$ cat src/rtl/pipelined_addsub_if.sv
// Streaming operand/result bundle for pipelined_addsub.
// The master drives the operands and out_ready, and the slave (the adder) drives the results.
interface pipelined_addsub_if #(
    parameter int WIDTH = 16
) ();
    logic             in_valid;
    logic             in_ready;
    logic [WIDTH-1:0] a;
    logic [WIDTH-1:0] b;
    logic             cin;
    logic             sub;
    logic             out_valid;
    logic             out_ready;
    logic [WIDTH-1:0] s;
    logic             cout;
    logic             ovf;
    logic             zero;

    modport master (
        output in_valid, a, b, cin, sub, out_ready,
        input  in_ready, out_valid, s, cout, ovf, zero
    );

    modport slave (
        input  in_valid, a, b, cin, sub, out_ready,
        output in_ready, out_valid, s, cout, ovf, zero
    );
endinterface

$ cat src/rtl/pipelined_addsub.sv
// Pipelined multi-word adder/subtractor: one CHUNK-bit slice per stage, with the carry registered between stages.
// A single advance enable stalls the whole pipe, so bubbles are not compressed.
module pipelined_addsub #(
    parameter int WIDTH = 16,
    parameter int CHUNK = 4
) (
    input  logic                clk,
    input  logic                rst_n,
    pipelined_addsub_if.slave   bus
);
    localparam int STAGES = WIDTH / CHUNK;

    logic             adv;
    logic [WIDTH-1:0] b_eff;
    logic             c0;

    assign adv          = bus.out_ready | ~bus.out_valid;
    assign bus.in_ready = adv;
    assign b_eff        = bus.sub ? ~bus.b : bus.b;
    assign c0           = bus.sub ? ~bus.cin : bus.cin;

    for (genvar k = 0; k < STAGES; k++) begin : stg
        localparam int RIN = WIDTH - k * CHUNK;
        localparam int D   = (k + 1) * CHUNK;

        logic [RIN-1:0]   a_src;
        logic [RIN-1:0]   b_src;
        logic             c_in;
        logic             v_in;
        logic [CHUNK:0]   sum;
        logic [D-1:0]     s_nxt;
        logic             v_q;
        logic             c_q;
        logic [D-1:0]     s_q;

        if (k == 0) begin : src
            assign a_src = bus.a;
            assign b_src = b_eff;
            assign c_in  = c0;
            assign v_in  = bus.in_valid;
            assign s_nxt = sum[CHUNK-1:0];
        end else begin : src
            assign a_src = stg[k-1].rem.a_q;
            assign b_src = stg[k-1].rem.b_q;
            assign c_in  = stg[k-1].c_q;
            assign v_in  = stg[k-1].v_q;
            assign s_nxt = {sum[CHUNK-1:0], stg[k-1].s_q};
        end

        assign sum = {1'b0, a_src[CHUNK-1:0]} + {1'b0, b_src[CHUNK-1:0]}
                   + {{CHUNK{1'b0}}, c_in};

        always_ff @(posedge clk or negedge rst_n) begin
            if (!rst_n) begin
                v_q <= 1'b0;
                c_q <= 1'b0;
                s_q <= '0;
            end else if (adv) begin
                v_q <= v_in;
                c_q <= sum[CHUNK];
                s_q <= s_nxt;
            end
        end

        if (k < STAGES - 1) begin : rem
            // Operand slices not yet added ride along with the beat.
            logic [RIN-CHUNK-1:0] a_q;
            logic [RIN-CHUNK-1:0] b_q;

            always_ff @(posedge clk or negedge rst_n) begin
                if (!rst_n) begin
                    a_q <= '0;
                    b_q <= '0;
                end else if (adv) begin
                    a_q <= a_src[RIN-1:CHUNK];
                    b_q <= b_src[RIN-1:CHUNK];
                end
            end
        end else begin : fin
            logic ovf_q;
            logic zero_q;

            // The carry into the MSB is recovered as a ^ b ^ s at that bit.
            always_ff @(posedge clk or negedge rst_n) begin
                if (!rst_n) begin
                    ovf_q  <= 1'b0;
                    zero_q <= 1'b0;
                end else if (adv) begin
                    ovf_q  <= a_src[CHUNK-1] ^ b_src[CHUNK-1] ^ sum[CHUNK-1] ^ sum[CHUNK];
                    zero_q <= (s_nxt == '0);
                end
            end
        end
    end

    assign bus.out_valid = stg[STAGES-1].v_q;
    assign bus.s         = stg[STAGES-1].s_q;
    assign bus.cout      = stg[STAGES-1].c_q;
    assign bus.ovf       = stg[STAGES-1].fin.ovf_q;
    assign bus.zero      = stg[STAGES-1].fin.zero_q;
endmodule

$ cat src/flat_wrapper.sv
// flat-port wrapper written by rule: the top's interface ports become plain ports
module pipelined_addsub_flat 
#(
    parameter int WIDTH = 16,
    parameter int CHUNK = 4
)
  (clk, rst_n, bus_in_valid, bus_a, bus_b, bus_cin, bus_sub, bus_out_ready, bus_in_ready, bus_out_valid, bus_s, bus_cout, bus_ovf, bus_zero);
  pipelined_addsub_if #(.WIDTH(WIDTH)) bus_i ();
  input  logic clk;
  input  logic rst_n;
  input wire logic [$bits(bus_i.in_valid)-1:0] bus_in_valid;
  input wire logic [$bits(bus_i.a)-1:0] bus_a;
  input wire logic [$bits(bus_i.b)-1:0] bus_b;
  input wire logic [$bits(bus_i.cin)-1:0] bus_cin;
  input wire logic [$bits(bus_i.sub)-1:0] bus_sub;
  input wire logic [$bits(bus_i.out_ready)-1:0] bus_out_ready;
  output wire logic [$bits(bus_i.in_ready)-1:0] bus_in_ready;
  output wire logic [$bits(bus_i.out_valid)-1:0] bus_out_valid;
  output wire logic [$bits(bus_i.s)-1:0] bus_s;
  output wire logic [$bits(bus_i.cout)-1:0] bus_cout;
  output wire logic [$bits(bus_i.ovf)-1:0] bus_ovf;
  output wire logic [$bits(bus_i.zero)-1:0] bus_zero;
  assign bus_i.in_valid = bus_in_valid;
  assign bus_i.a = bus_a;
  assign bus_i.b = bus_b;
  assign bus_i.cin = bus_cin;
  assign bus_i.sub = bus_sub;
  assign bus_i.out_ready = bus_out_ready;
  assign bus_in_ready = bus_i.in_ready;
  assign bus_out_valid = bus_i.out_valid;
  assign bus_s = bus_i.s;
  assign bus_cout = bus_i.cout;
  assign bus_ovf = bus_i.ovf;
  assign bus_zero = bus_i.zero;
  pipelined_addsub #(.WIDTH(WIDTH), .CHUNK(CHUNK)) u_core (.clk(clk), .rst_n(rst_n), .bus(bus_i));
endmodule
$ cat config.mk
export PLATFORM = ihp-sg13g2
export DESIGN_NAME = pipelined_addsub_flat
export DESIGN_NICKNAME = d
export VERILOG_FILES = /design/src/rtl/pipelined_addsub_if.sv /design/src/rtl/pipelined_addsub.sv /design/src/flat_wrapper.sv
export SDC_FILE = /design/constraint.sdc
export NUM_CORES = 1
export LEC_CHECK = 0
export ABC_CLOCK_PERIOD_IN_PS = 3500
export BUFFER_PORTS_ARGS = -buffer_cell sg13g2_buf_2
export CORE_ASPECT_RATIO = 1.25
export CORE_MARGIN = 25
export CORE_UTILIZATION = 50
export DETAILED_ROUTE_END_ITERATION = 10
export GPL_ROUTABILITY_DRIVEN = 0
export GPL_TIMING_DRIVEN = 1
export PLACE_DENSITY = 0.73
export SLEW_MARGIN = 20
export SYNTH_ARGS = -nofsm -noshare
export SYNTH_HDL_FRONTEND = slang
export SYNTH_SLANG_ARGS = --single-unit
$ cat constraint.sdc
create_clock -name clk -period 3.5 [get_ports clk]
set_clock_uncertainty 0.1 [all_clocks]
set_input_delay 0.35 -clock clk [delete_from_list [all_inputs] [get_ports clk]]
set_output_delay 0.35 -clock clk [all_outputs]
set_load 0.02 [all_outputs]
* After elaboration in Yosys (flattened, before gate mapping)
Index checks and enable logic that the tools add are counted.
Operators by class: add/sub/neg operators 8, multiplexer cells 2, bitwise operators 7, reductions and logical operators 1
Operators with widths (number):
- adder 4 x 4 -> 5 bit | 4
- adder 5 x 1 -> 5 bit | 4
- zero test 16 bit | 1
- 2-to-1 mux 16 bit | 1
- inverter 16 bit | 1
- XOR 1 bit | 3
- inverter 1 bit | 2
- 2-to-1 mux 1 bit | 1
- OR 1 bit | 1
Word-level totals: register bits after elaboration 98, output and inout bits 21, logic and storage cells 38

* Depth between registers and ports, before layout
Gate-level depths: netlist of the first run.
word-level depth 4, depth in mapped cells 6, depth with buffers taken out 6

* Worst setup path before layout of the first run
Ideal clock, no wire load.
kind input to output, from input bus_out_ready, to output bus_in_ready, arrival 0.796 ns, data required time 3.050 ns, slack 2.254 ns, cell stages on the path 4, buffers on the path 2, cell sequence nor2b_1 -> buf_1 -> inv_1 -> buf_1
Between the ends: longest elaborated chain between the ends 1
RTL lines:
- from (decl) | RTL line flat_wrapper.sv:16 | input wire logic [$bits(bus_i.out_ready)-1:0] bus_out_ready;
- OR 1 bit | RTL line pipelined_addsub.sv:17 | assign adv = bus.out_ready | ~bus.out_valid;
- to (decl) | RTL line flat_wrapper.sv:17 | output wire logic [$bits(bus_i.in_ready)-1:0] bus_in_ready;
No other way between the ends.

* Worst setup path in the final report of the first run
from register u_core.stg[3].v_q, in the netlist u_core.bus.out_valid, to register u_core.stg[2].rem.b_q[2]
Between the ends: longest elaborated chain between the ends 2
RTL lines:
- from (decl) | RTL line pipelined_addsub.sv:32 | logic v_q;
- from (signal assigned) | RTL line pipelined_addsub.sv:59 | v_q <= v_in;
- inverter 1 bit | RTL line pipelined_addsub.sv:17
- OR 1 bit | RTL line pipelined_addsub.sv:17
- to (signal assigned) | RTL line pipelined_addsub.sv:76 | b_q <= b_src[RIN-1:CHUNK];
- to (decl) | RTL line pipelined_addsub.sv:68 | logic [RIN-CHUNK-1:0] b_q;
No other way between the ends. A chain may end at the register's enable or synchronous reset.

==> flow_metrics.tcl, run 1 <==
set metrics [dict create \
    outcome "complete, but fails checks" \
    violations "max-fanout violations" \
    n_tap_cell 0 \
    setup.worst_path.start "u_core.bus.out_valid" \
    ioPinCount 59 \
    fin_crit_ns 1.64 \
    antenna_left 0 \
    synth_top_area_share_pct 59.2 \
    clk_pin_slew_worst_paths_ns 0.03 \
    htree_levels 4 \
    reg2reg_from "u_core.bus.out_valid" \
    coreArea_um2 15800 \
    grt-ovfl-total 0 \
    finalMaxSlewViolations 0 \
    crit_path_end_kind "flop" \
    max_freq_mhz 608 \
    grt_max_degree 17 \
    start_kind "flop" \
    portBuffers 58 \
    rows 37 \
    cts_resized 0 \
    cts_tree "done" \
    cts-root-buf "buf_8" \
    timing.setup.tns_ns 0 \
    seq_area_frac_synth_pct 59.2 \
    netlist_area_um2 8110 \
    cp_max_fo 8 \
    place_area_um2 8760 \
    drv_fanout 1 \
    grt_pass1_vias 3092 \
    synthMuxAreaShare_pct 15.4 \
    maxCapViolCount 0 \
    synth_area_leaders "dfrbpq_1 (59%), mux2_1 (15%), xnor2_1 (6.3%)" \
    die_h_um 192 \
    p_per_area_nw_per_um2 456 \
    final_nets 510 \
    drc_errors 0 \
    finalSetupViolCount 0 \
    grt_antenna_before_repair 0 \
    cts_buffers 17 \
    fillCellCount 777 \
    fin_area_um2 9580 \
    worstPathRequired_ns 3.57 \
    postCtsSetupBuffers 0 \
    die_w_um 164 \
    synth_seq_cells 98 \
    tightest_slew_ns 0.307 \
    ys_types 24 \
    track_usage_pct 5.38 \
    via_per_inst 5.77 \
    post_drt_wl_per_cell_um 24.3 \
    synth_comb_area_leader "multiplexers" \
    syn_nets 414 \
    drive_gt1_share_pct 15.9 \
    clock_sinks 98 \
    area_delta_synth_final_pct 18.2 \
    dp_hpwl_um 9390 \
    synth-simple-area-share_pct 8.17 \
    cts_hold_buffers 0 \
    hp-class "in -> async" \
    rsz0062_at_grt "false" \
    routed_wl_um 11700 \
    min_period_over_period_pct 47.0 \
    finalHoldViolCount 0 \
    drtIter0Drc 148 \
    p_leak_nw 462 \
    yosys.area.top_type "dfrbpq_1" \
    design.die.area_um2 31500 \
    synth_ff_type "dfrbpq_1" \
    clockBufferDepth 2 \
    synthCells 376 \
    drtPass1Iterations 4 \
    slew_headroom_pct 87.7 \
    yosys.area_share.xor_xnor_pct 8.06 \
    start_util_pct 51.2 \
    cp.arrival_ns 1.72 \
    avgSynthCellArea_um2 21.6 \
    grt_pass1_wl_um 19200 \
    max-vdd-ir-drop_mv 6.78 \
    insertion_delay_ns 0.29 \
    vias 2792 \
    diodes 0 \
    synth_compound_area_share_pct 6.98 \
    path_class "reg -> reg" \
    ys_warn_count 1 \
]
[where the power goes]
part,internal [mW],switching [mW]
Sequential,2.18,0.208
Clock,0.695,0.319
Combinational,0.539,0.434
Total,3.41,0.961
[per-stage QoR]
step / util, % / total power, mW / std cells / setup WS (ns) / hold slack (ns)
global placement: 55.3 / 3.36 / 453 / 1.69 / 0.173
global route: 60.5 / 4.59 / 484 / 1.67 / 0.110
finish: 60.5 / 4.37 / 484 / 1.86 / 0.144
detailed placement: 55.3 / 3.39 / 453 / 1.65 / 0.176
floorplan: - / 3.10 / 376 / 2.25 / 0.162
CTS: 60.5 / 4.42 / 484 / 1.82 / 0.132
[worst max-delay path, cell delays in order, from the launching register on]
cell and delay [ns]:
dfrbpq_1 0.18, nor2b_1 0.28, inv_1 0.20, buf_1 0.19, buf_1 0.19, buf_1 0.21
mux2_1 0.17
[synth_stat cells, drive strengths merged, types with 2 or more instances]
| cell | n |
|---|---|
| a21oi | 14 |
| a221oi | 3 |
| a22oi | 2 |
| and2 | 8 |
| buf | 16 |
| dfrbpq | 98 |
| inv | 8 |
| mux2 | 69 |
| nand2 | 36 |
| nand2b | 6 |
| nand4 | 2 |
| nor2 | 14 |
| nor2b | 2 |
| nor3 | 3 |
| nor4 | 3 |
| o21ai | 40 |
| or2 | 4 |
| xnor2 | 35 |
| xor2 | 10 |
[cell usage in the layout (no fill, tap or decap), types with 3 or more instances in the layout]
cell      Yosys  layout
a21oi_1      12      12
a221oi_1      3       3
and2_1        8       8
buf_1         9      35
buf_16        0      16
buf_2         7      58
dfrbpq_1     98      98
inv_1         8      22
mux2_1       69      69
nand2_1      36      36
nand2b_1      6       6
nor2_1       14      14
nor3_1        3       3
nor4_1        3       3
o21ai_1      40      40
or2_1         4       4
xnor2_1      35      35
xor2_1       10      10
[metal layers]
layer | wire (um) | global-route usage (%)
Metal2 | 6420 | 13.5
Metal3 | 5210 | 8.52
Metal4 | 102 | 0
Metal5 | 7 | 0
[path summary, 6_finish.rpt]
check,slack (ns),to,depth (start not counted)
hold reg to reg,0.18,u_core.stg[1].rem.b_q[2],2
max in group asynchronous,2.25,u_core.stg[1].s_q[6],5
setup / recovery,1.86,u_core.stg[2].rem.b_q[2],6
setup reg to reg,1.86,u_core.stg[2].rem.b_q[2],6
hold / removal,0.14,u_core.stg[2].v_q,1
min in group clk,0.15,u_core.stg[0].rem.a_q[6],2
[sequential cells by signal, indices dropped and copies added, names as in the netlist]
| name | cells |
|---|---|
| u_core.bus.s | 16 |
| u_core.bus.out_valid | 1 |
| u_core.stg.rem.b_q | 24 |
| u_core.stg.rem.a_q | 24 |
| u_core.bus.zero | 1 |
| u_core.bus.ovf | 1 |
| u_core.stg.s_q | 24 |
| u_core.stg.c_q | 3 |
| u_core.bus.cout | 1 |
| u_core.stg.v_q | 3 |
[kinds of logic (layout without fill, tap and decap cells)]
logic type	Yosys count	in the layout
AO/OA/AOI/OAI	59	59
XOR/XNOR	45	45
buffers and inverters	24	132
flip-flops	98	98
multiplexers	69	69
AND/OR/NAND/NOR	81	81
[final cells by class]
cell class | instances | area (um2) | area share [%]
flip-flops and latches | 98 | 4800 | 50.1
clock buffers | 17 | 749 | 7.82
multi-input cells | 254 | 3130 | 32.7
clock inverters | 14 | 76.2 | 0.795
inverters | 8 | 43.5 | 0.454
repair buffers | 93 | 780 | 8.14
No activity file was read; power rests on OpenSTA's default activity.
==> run 2: changes to the inputs <==
--- a/config.mk
+++ b/config.mk
@@ -5,7 +5,7 @@
 export SDC_FILE = /design/constraint.sdc
 export NUM_CORES = 1
 export LEC_CHECK = 0
-export ABC_CLOCK_PERIOD_IN_PS = 3500
+export ABC_CLOCK_PERIOD_IN_PS = 1600
 export BUFFER_PORTS_ARGS = -buffer_cell sg13g2_buf_2
 export CORE_ASPECT_RATIO = 1.25
 export CORE_MARGIN = 25
==> constraint.sdc (replaced) <==
create_clock -name clk -period 1.6 [get_ports clk]
set_clock_uncertainty 0.1 [all_clocks]
set_input_delay 0.16 -clock clk [delete_from_list [all_inputs] [get_ports clk]]
set_output_delay 0.16 -clock clk [all_outputs]
set_load 0.02 [all_outputs]
==> flow_metrics.tcl, run 2 (same netlist as run 1, synthesis figures left out) <==
set metrics [dict create \
    outcome "complete, but fails checks" \
    violations "max-fanout violations" \
    track_usage_pct 5.85 \
    diodes 0 \
    n_tap_cell 0 \
    drtIter0Drc 104 \
    die_w_um 164 \
    cp_cell_sequence "nor2b_1, inv_1, buf_8, buf_1, buf_1, mux2_1" \
    max-vdd-ir-drop_mv 10.2 \
    grt_pass1_wl_um 20700 \
    dp_hpwl_um 10200 \
    min_period_over_period_pct 89.6 \
    start_kind "flop" \
    antenna_left 0 \
    max_freq_mhz 698 \
    start_util_pct 51.2 \
    clk_pin_slew_worst_paths_ns 0.03 \
    drv_fanout 1 \
    design.die.area_um2 31500 \
    via_per_inst 5.72 \
    maxCapViolCount 0 \
    routed_wl_um 13000 \
    p_per_area_nw_per_um2 967 \
    portBuffers 58 \
    reg.largest.list "u_core.stg.rem.a_q x24, u_core.stg.rem.b_q x24, u_core.stg.s_q x24" \
    area_delta_synth_final_pct 24.7 \
    drc_errors 0 \
    finalHoldViolCount 0 \
    rsz0062_at_grt "false" \
    grt-ovfl-total 0 \
    rows 37 \
    dp_slack_ns 0.150 \
    cp.arrival_ns 1.51 \
    critPathSlowestCell "buf_1" \
    path_class "reg -> reg" \
    die_h_um 192 \
    clock_sinks 98 \
    slowest_delay_ns 0.25 \
    drive_gt1_share_pct 16.5 \
    ioPinCount 59 \
    cts_resized 0 \
    fin_crit_ns 1.43 \
    vias 2949 \
    cts_hold_buffers 25 \
    post_drt_wl_per_cell_um 25.3 \
    layout_commonest_cell "dfrbpq_1" \
    cp.buffers_inverters 4 \
    postCtsSetupBuffers 0 \
    cts_tree "done" \
    setup_ws_ns 0.167 \
    cts-root-buf "buf_8" \
    cp_common_cell "buf_1" \
    cts_buffers 17 \
    drtPass1Iterations 4 \
    crit_family "buffers and inverters" \
    grt_antenna_before_repair 0 \
    layout_common_cells "dfrbpq_1 (98), mux2_1 (69), buf_2 (62), o21ai_1 (40), nand2_1 (36)" \
    tightest_slew_ns 0.269 \
    timing.setup.tns_ns 0 \
    hp-class "in -> reg" \
    grt_pass1_vias 3194 \
    insertion_delay_ns 0.29 \
    cp_max_fo 8 \
    coreArea_um2 15800 \
    slew_headroom_pct 89.3 \
    crit_path_end_kind "flop" \
    worstPathRequired_ns 1.68 \
    p_leak_nw 445 \
    grt_max_degree 17 \
    finalMaxSlewViolations 0 \
    final_nets 542 \
    fillCellCount 742 \
    clockBufferDepth 2 \
    htree_levels 4 \
    finalSetupViolCount 0 \
]
run 2: cell types whose count changed in the layout (fill, tap and decap cells not counted):
cell | previous run | this run
buf_8 | 1 | 4
dlygate4sd3_1 | 0 | 25
buf_2 | 58 | 62
buf_4 | 0 | 1
buf_1 | 35 | 34
run 2: layout make-up:
class	instances	area [um2]	share of cell area [%]
Clock inverter	14	76.2	0.754
Timing Repair Buffer	125	1300	12.9
Sequential cell	98	4800	47.5
Multi-Input combinational cell	254	3130	31.0
Clock buffer	17	749	7.41
Inverter	8	43.5	0.431
run 2: metrics by stage:
step	hold slack, ns	cell area [um2]	std cells	power, mW	utilization (%)
floorplan	0.157	8110	376	6.79	-
global placement	0.172	8870	459	7.43	56.0
detailed placement	0.176	8870	460	7.54	56.0
CTS	0.0104	10100	516	9.84	63.8
global route	0.0249	10100	516	10.2	63.8
finish	0.0268	10100	516	9.77	63.8
run 2: power breakdown:
group	internal (mW)	total, mW	switching (mW)
logic	1.26	2.28	1.02
registers	4.76	5.25	0.483
clock network	1.52	2.25	0.728
total	7.55	9.77	2.23
run 2: worst paths after layout:
path / startpoint / slack, ns / cells after the start / end
hold reg to reg: u_core.stg[0].rem.b_q[4] / 0.18 / 2 / u_core.stg[0].rem.b_q[4]
hold / removal: bus_a[3] / 0.03 / 3 / u_core.stg[0].c_q
min in group asynchronous: rst_n / 0.36 / 2 / u_core.stg[2].s_q[1]
setup reg to reg: u_core.bus.out_valid / 0.17 / 6 / u_core.stg[2].rem.a_q[0]
max in group asynchronous: rst_n / 0.52 / 4 / u_core.stg[0].rem.a_q[3]
setup / recovery: u_core.bus.out_valid / 0.17 / 6 / u_core.stg[2].rem.a_q[0]
run 2: worst register-to-register path: stages, from the launching register on:
cell,delay (ns)
dfrbpq_1,0.17
nor2b_1,0.08
inv_1,0.18
buf_8,0.14
buf_1,0.19
buf_1,0.25
mux2_1,0.21
run 2: metal layers:
metal / routed length, um / vias up / GRT usage, %
Metal1: - / 1649 / -
Metal2: 7620 / 1276 / 15.4
Metal3: 5340 / 24 / 8.71
Metal4: 91 / 0 / 0
Metal5: 0 / - / 0
==> run 3: changes to the inputs <==
--- a/config.mk
+++ b/config.mk
@@ -7,13 +7,15 @@
 export LEC_CHECK = 0
 export ABC_CLOCK_PERIOD_IN_PS = 1600
 export BUFFER_PORTS_ARGS = -buffer_cell sg13g2_buf_2
+export CAP_MARGIN = 20
 export CORE_ASPECT_RATIO = 1.25
 export CORE_MARGIN = 25
-export CORE_UTILIZATION = 50
+export CORE_UTILIZATION = 51
 export DETAILED_ROUTE_END_ITERATION = 10
 export GPL_ROUTABILITY_DRIVEN = 0
 export GPL_TIMING_DRIVEN = 1
-export PLACE_DENSITY = 0.73
+export PLACE_DENSITY = 0.74
+export REMOVE_ABC_BUFFERS = 1
 export SLEW_MARGIN = 20
 export SYNTH_ARGS = -nofsm -noshare
 export SYNTH_HDL_FRONTEND = slang
==> flow_metrics.tcl, run 3 (same netlist as run 1, synthesis figures left out) <==
set metrics [dict create \
    rsz0062_at_grt "false" \
    cp_max_fo 7 \
    cp_cell_sequence "nor2b_1, inv_2, buf_4, buf_1, buf_2" \
    grt-ovfl-total 0 \
    rows 36 \
    max-vdd-ir-drop_mv 9.06 \
    crit_path_end_kind "primary output" \
    r2r-end "u_core.stg[1].rem.a_q[6]" \
    p_leak_nw 412 \
    place_area_um2 8870 \
    layout_commonest_cell "dfrbpq_1" \
    antenna_left 0 \
    finalMaxSlewViolations 0 \
    hold_depth 4 \
    drv_fanout 1 \
    grt_antenna_before_repair 0 \
    cts_tree "done" \
    track_usage_pct 5.91 \
    design.die.area_um2 31100 \
    grt_max_degree 17 \
    reg2reg_slack_ns 0.30 \
    slew_headroom_pct 89.4 \
    drtPass1Iterations 4 \
    diodes 0 \
    violations "max-fanout violations" \
    final_nets 551 \
    start_kind "flop" \
    finalHoldViolCount 0 \
    p_per_area_nw_per_um2 904 \
    cts_buffers 17 \
    die_w_um 163 \
    drtIter0Drc 135 \
    p_int_mw 6.78 \
    vias 3031 \
    fin_area_um2 9800 \
    combPwrFrac_pct 25.4 \
    drc_errors 0 \
    maxCapViolCount 0 \
    ioPinCount 59 \
    portBuffers 58 \
    reg.largest.list "u_core.stg.rem.a_q x24, u_core.stg.rem.b_q x24, u_core.stg.s_q x24" \
    hp-class "in -> reg" \
    post_drt_wl_per_cell_um 24.8 \
    max_freq_mhz 686 \
    outcome "complete, but fails checks" \
    clock_power_share_pct 15.5 \
    insertion_delay_ns 0.34 \
    cts-root-buf "buf_4" \
    p_sw_mw 2.07 \
    grt_pass1_wl_um 20700 \
    finalSetupViolCount 0 \
    p_seq_share_pct 59.1 \
    dp.cells 466 \
    finalNonFillerCells 525 \
    slowest_delay_ns 0.18 \
    via_per_inst 5.77 \
    clock_sinks 98 \
    dp_hpwl_um 10100 \
    min_from "bus_b[3]" \
    reg2reg_from "u_core.bus.out_valid" \
    rr_worst_depth 5 \
    swShare_pct 23.4 \
    tightest_slew_ns 0.266 \
    die_h_um 191 \
    routed_wl_um 13000 \
    min_period_over_period_pct 91.2 \
    postCtsSetupBuffers 0 \
    area_delta_synth_final_pct 20.9 \
    htree_levels 4 \
    critPathSlowestCell "dfrbpq_1" \
    clk_pin_slew_worst_paths_ns 0.04 \
    layout_common_cells "dfrbpq_1 (98), mux2_1 (69), buf_2 (62), buf_1 (42), o21ai_1 (40)" \
    drive_gt1_share_pct 16.0 \
    hold_end "u_core.stg[0].s_q[3]" \
    n_tap_cell 0 \
    clockBufferDepth 2 \
    worstPathRequired_ns 1.34 \
    coreArea_um2 15300 \
    start_util_pct 53.0 \
    cp.arrival_ns 1.20 \
    fin_crit_ns 1.46 \
    path_class "reg -> out" \
    grt_pass1_vias 3201 \
]
-- run 3: cell types whose count changed in the layout (fill, tap and decap cells not counted), sizes merged --
cell	previous run	this run
dlygate4sd3	25	28
buf	117	123
-- run 3: repair_timing --
action,in CTS,in global routing
hold buffers,28,0
hold endpoints to repair,29,0
resized for setup,0,1
setup endpoints to repair,0,1
-- run 3: stage by stage --
step                      total power, mW  setup TNS (ns)  hold WS (ns)  worst slack [ns]  utilization (%)
after global placement               7.40               0         0.171             0.377             58.1
after floorplan                      6.87         -171.00         0.157             -2.44                -
after detailed placement             7.49               0         0.176             0.317             58.1
after CTS                            8.93               0        0.0270            0.0555             64.1
final                                8.86               0        0.0456             0.142             64.1
after global routing                 9.31               0        0.0312            0.0225             64.1
-- run 3: area by class of cell --
type                    count  area [um2]
clock buffers              17         392
clock inverters            14        76.2
fillers                   736        5480
inverters                   8        45.4
multi-input cells         254        3130
flip-flops and latches     98        4800
repair buffers            134        1350
-- run 3: worst max-delay path: cells and delay by family (launching register included) --
family                 cells  cell delay [ns]
buffers and inverters      4             0.50
DFF                        1             0.18
and+or+nand+nor            1             0.18
-- run 3: per-layer routing --
layer	global-route usage (%)	vias to the layer above	routed length, um
Metal4	0	0	159
Metal1	-	1659	-
Metal5	0	-	0
Metal2	16.1	1334	7650
Metal3	8.39	38	5210
-- run 3: worst max path at each step --
stage | startpoint | end | slack, ns | cells past startpoint
finish | u_core.bus.out_valid | bus_in_ready | 0.14 | 5
global route | u_core.bus.out_valid | bus_in_ready | 0.02 | 5
CTS | u_core.bus.out_valid | bus_in_ready | 0.06 | 5
detailed placement | bus_out_ready | u_core.bus.s[5] | 0.32 | 6
global placement | bus_out_ready | u_core.stg[1].rem.a_q[6] | 0.38 | 6
floorplan | u_core.bus.out_valid | u_core.bus.s[12] | -2.44 | 3
-- run 3: power groups by stage --
stage                     sequential (mW)  clock, mW  combinational, mW
after CTS                            5.25       1.40               2.27
after floorplan                      5.25          0               1.63
after global routing                 5.34       1.49               2.47
after global placement               5.25          0               2.15
final                                5.24       1.37               2.25
after detailed placement             5.28          0               2.21
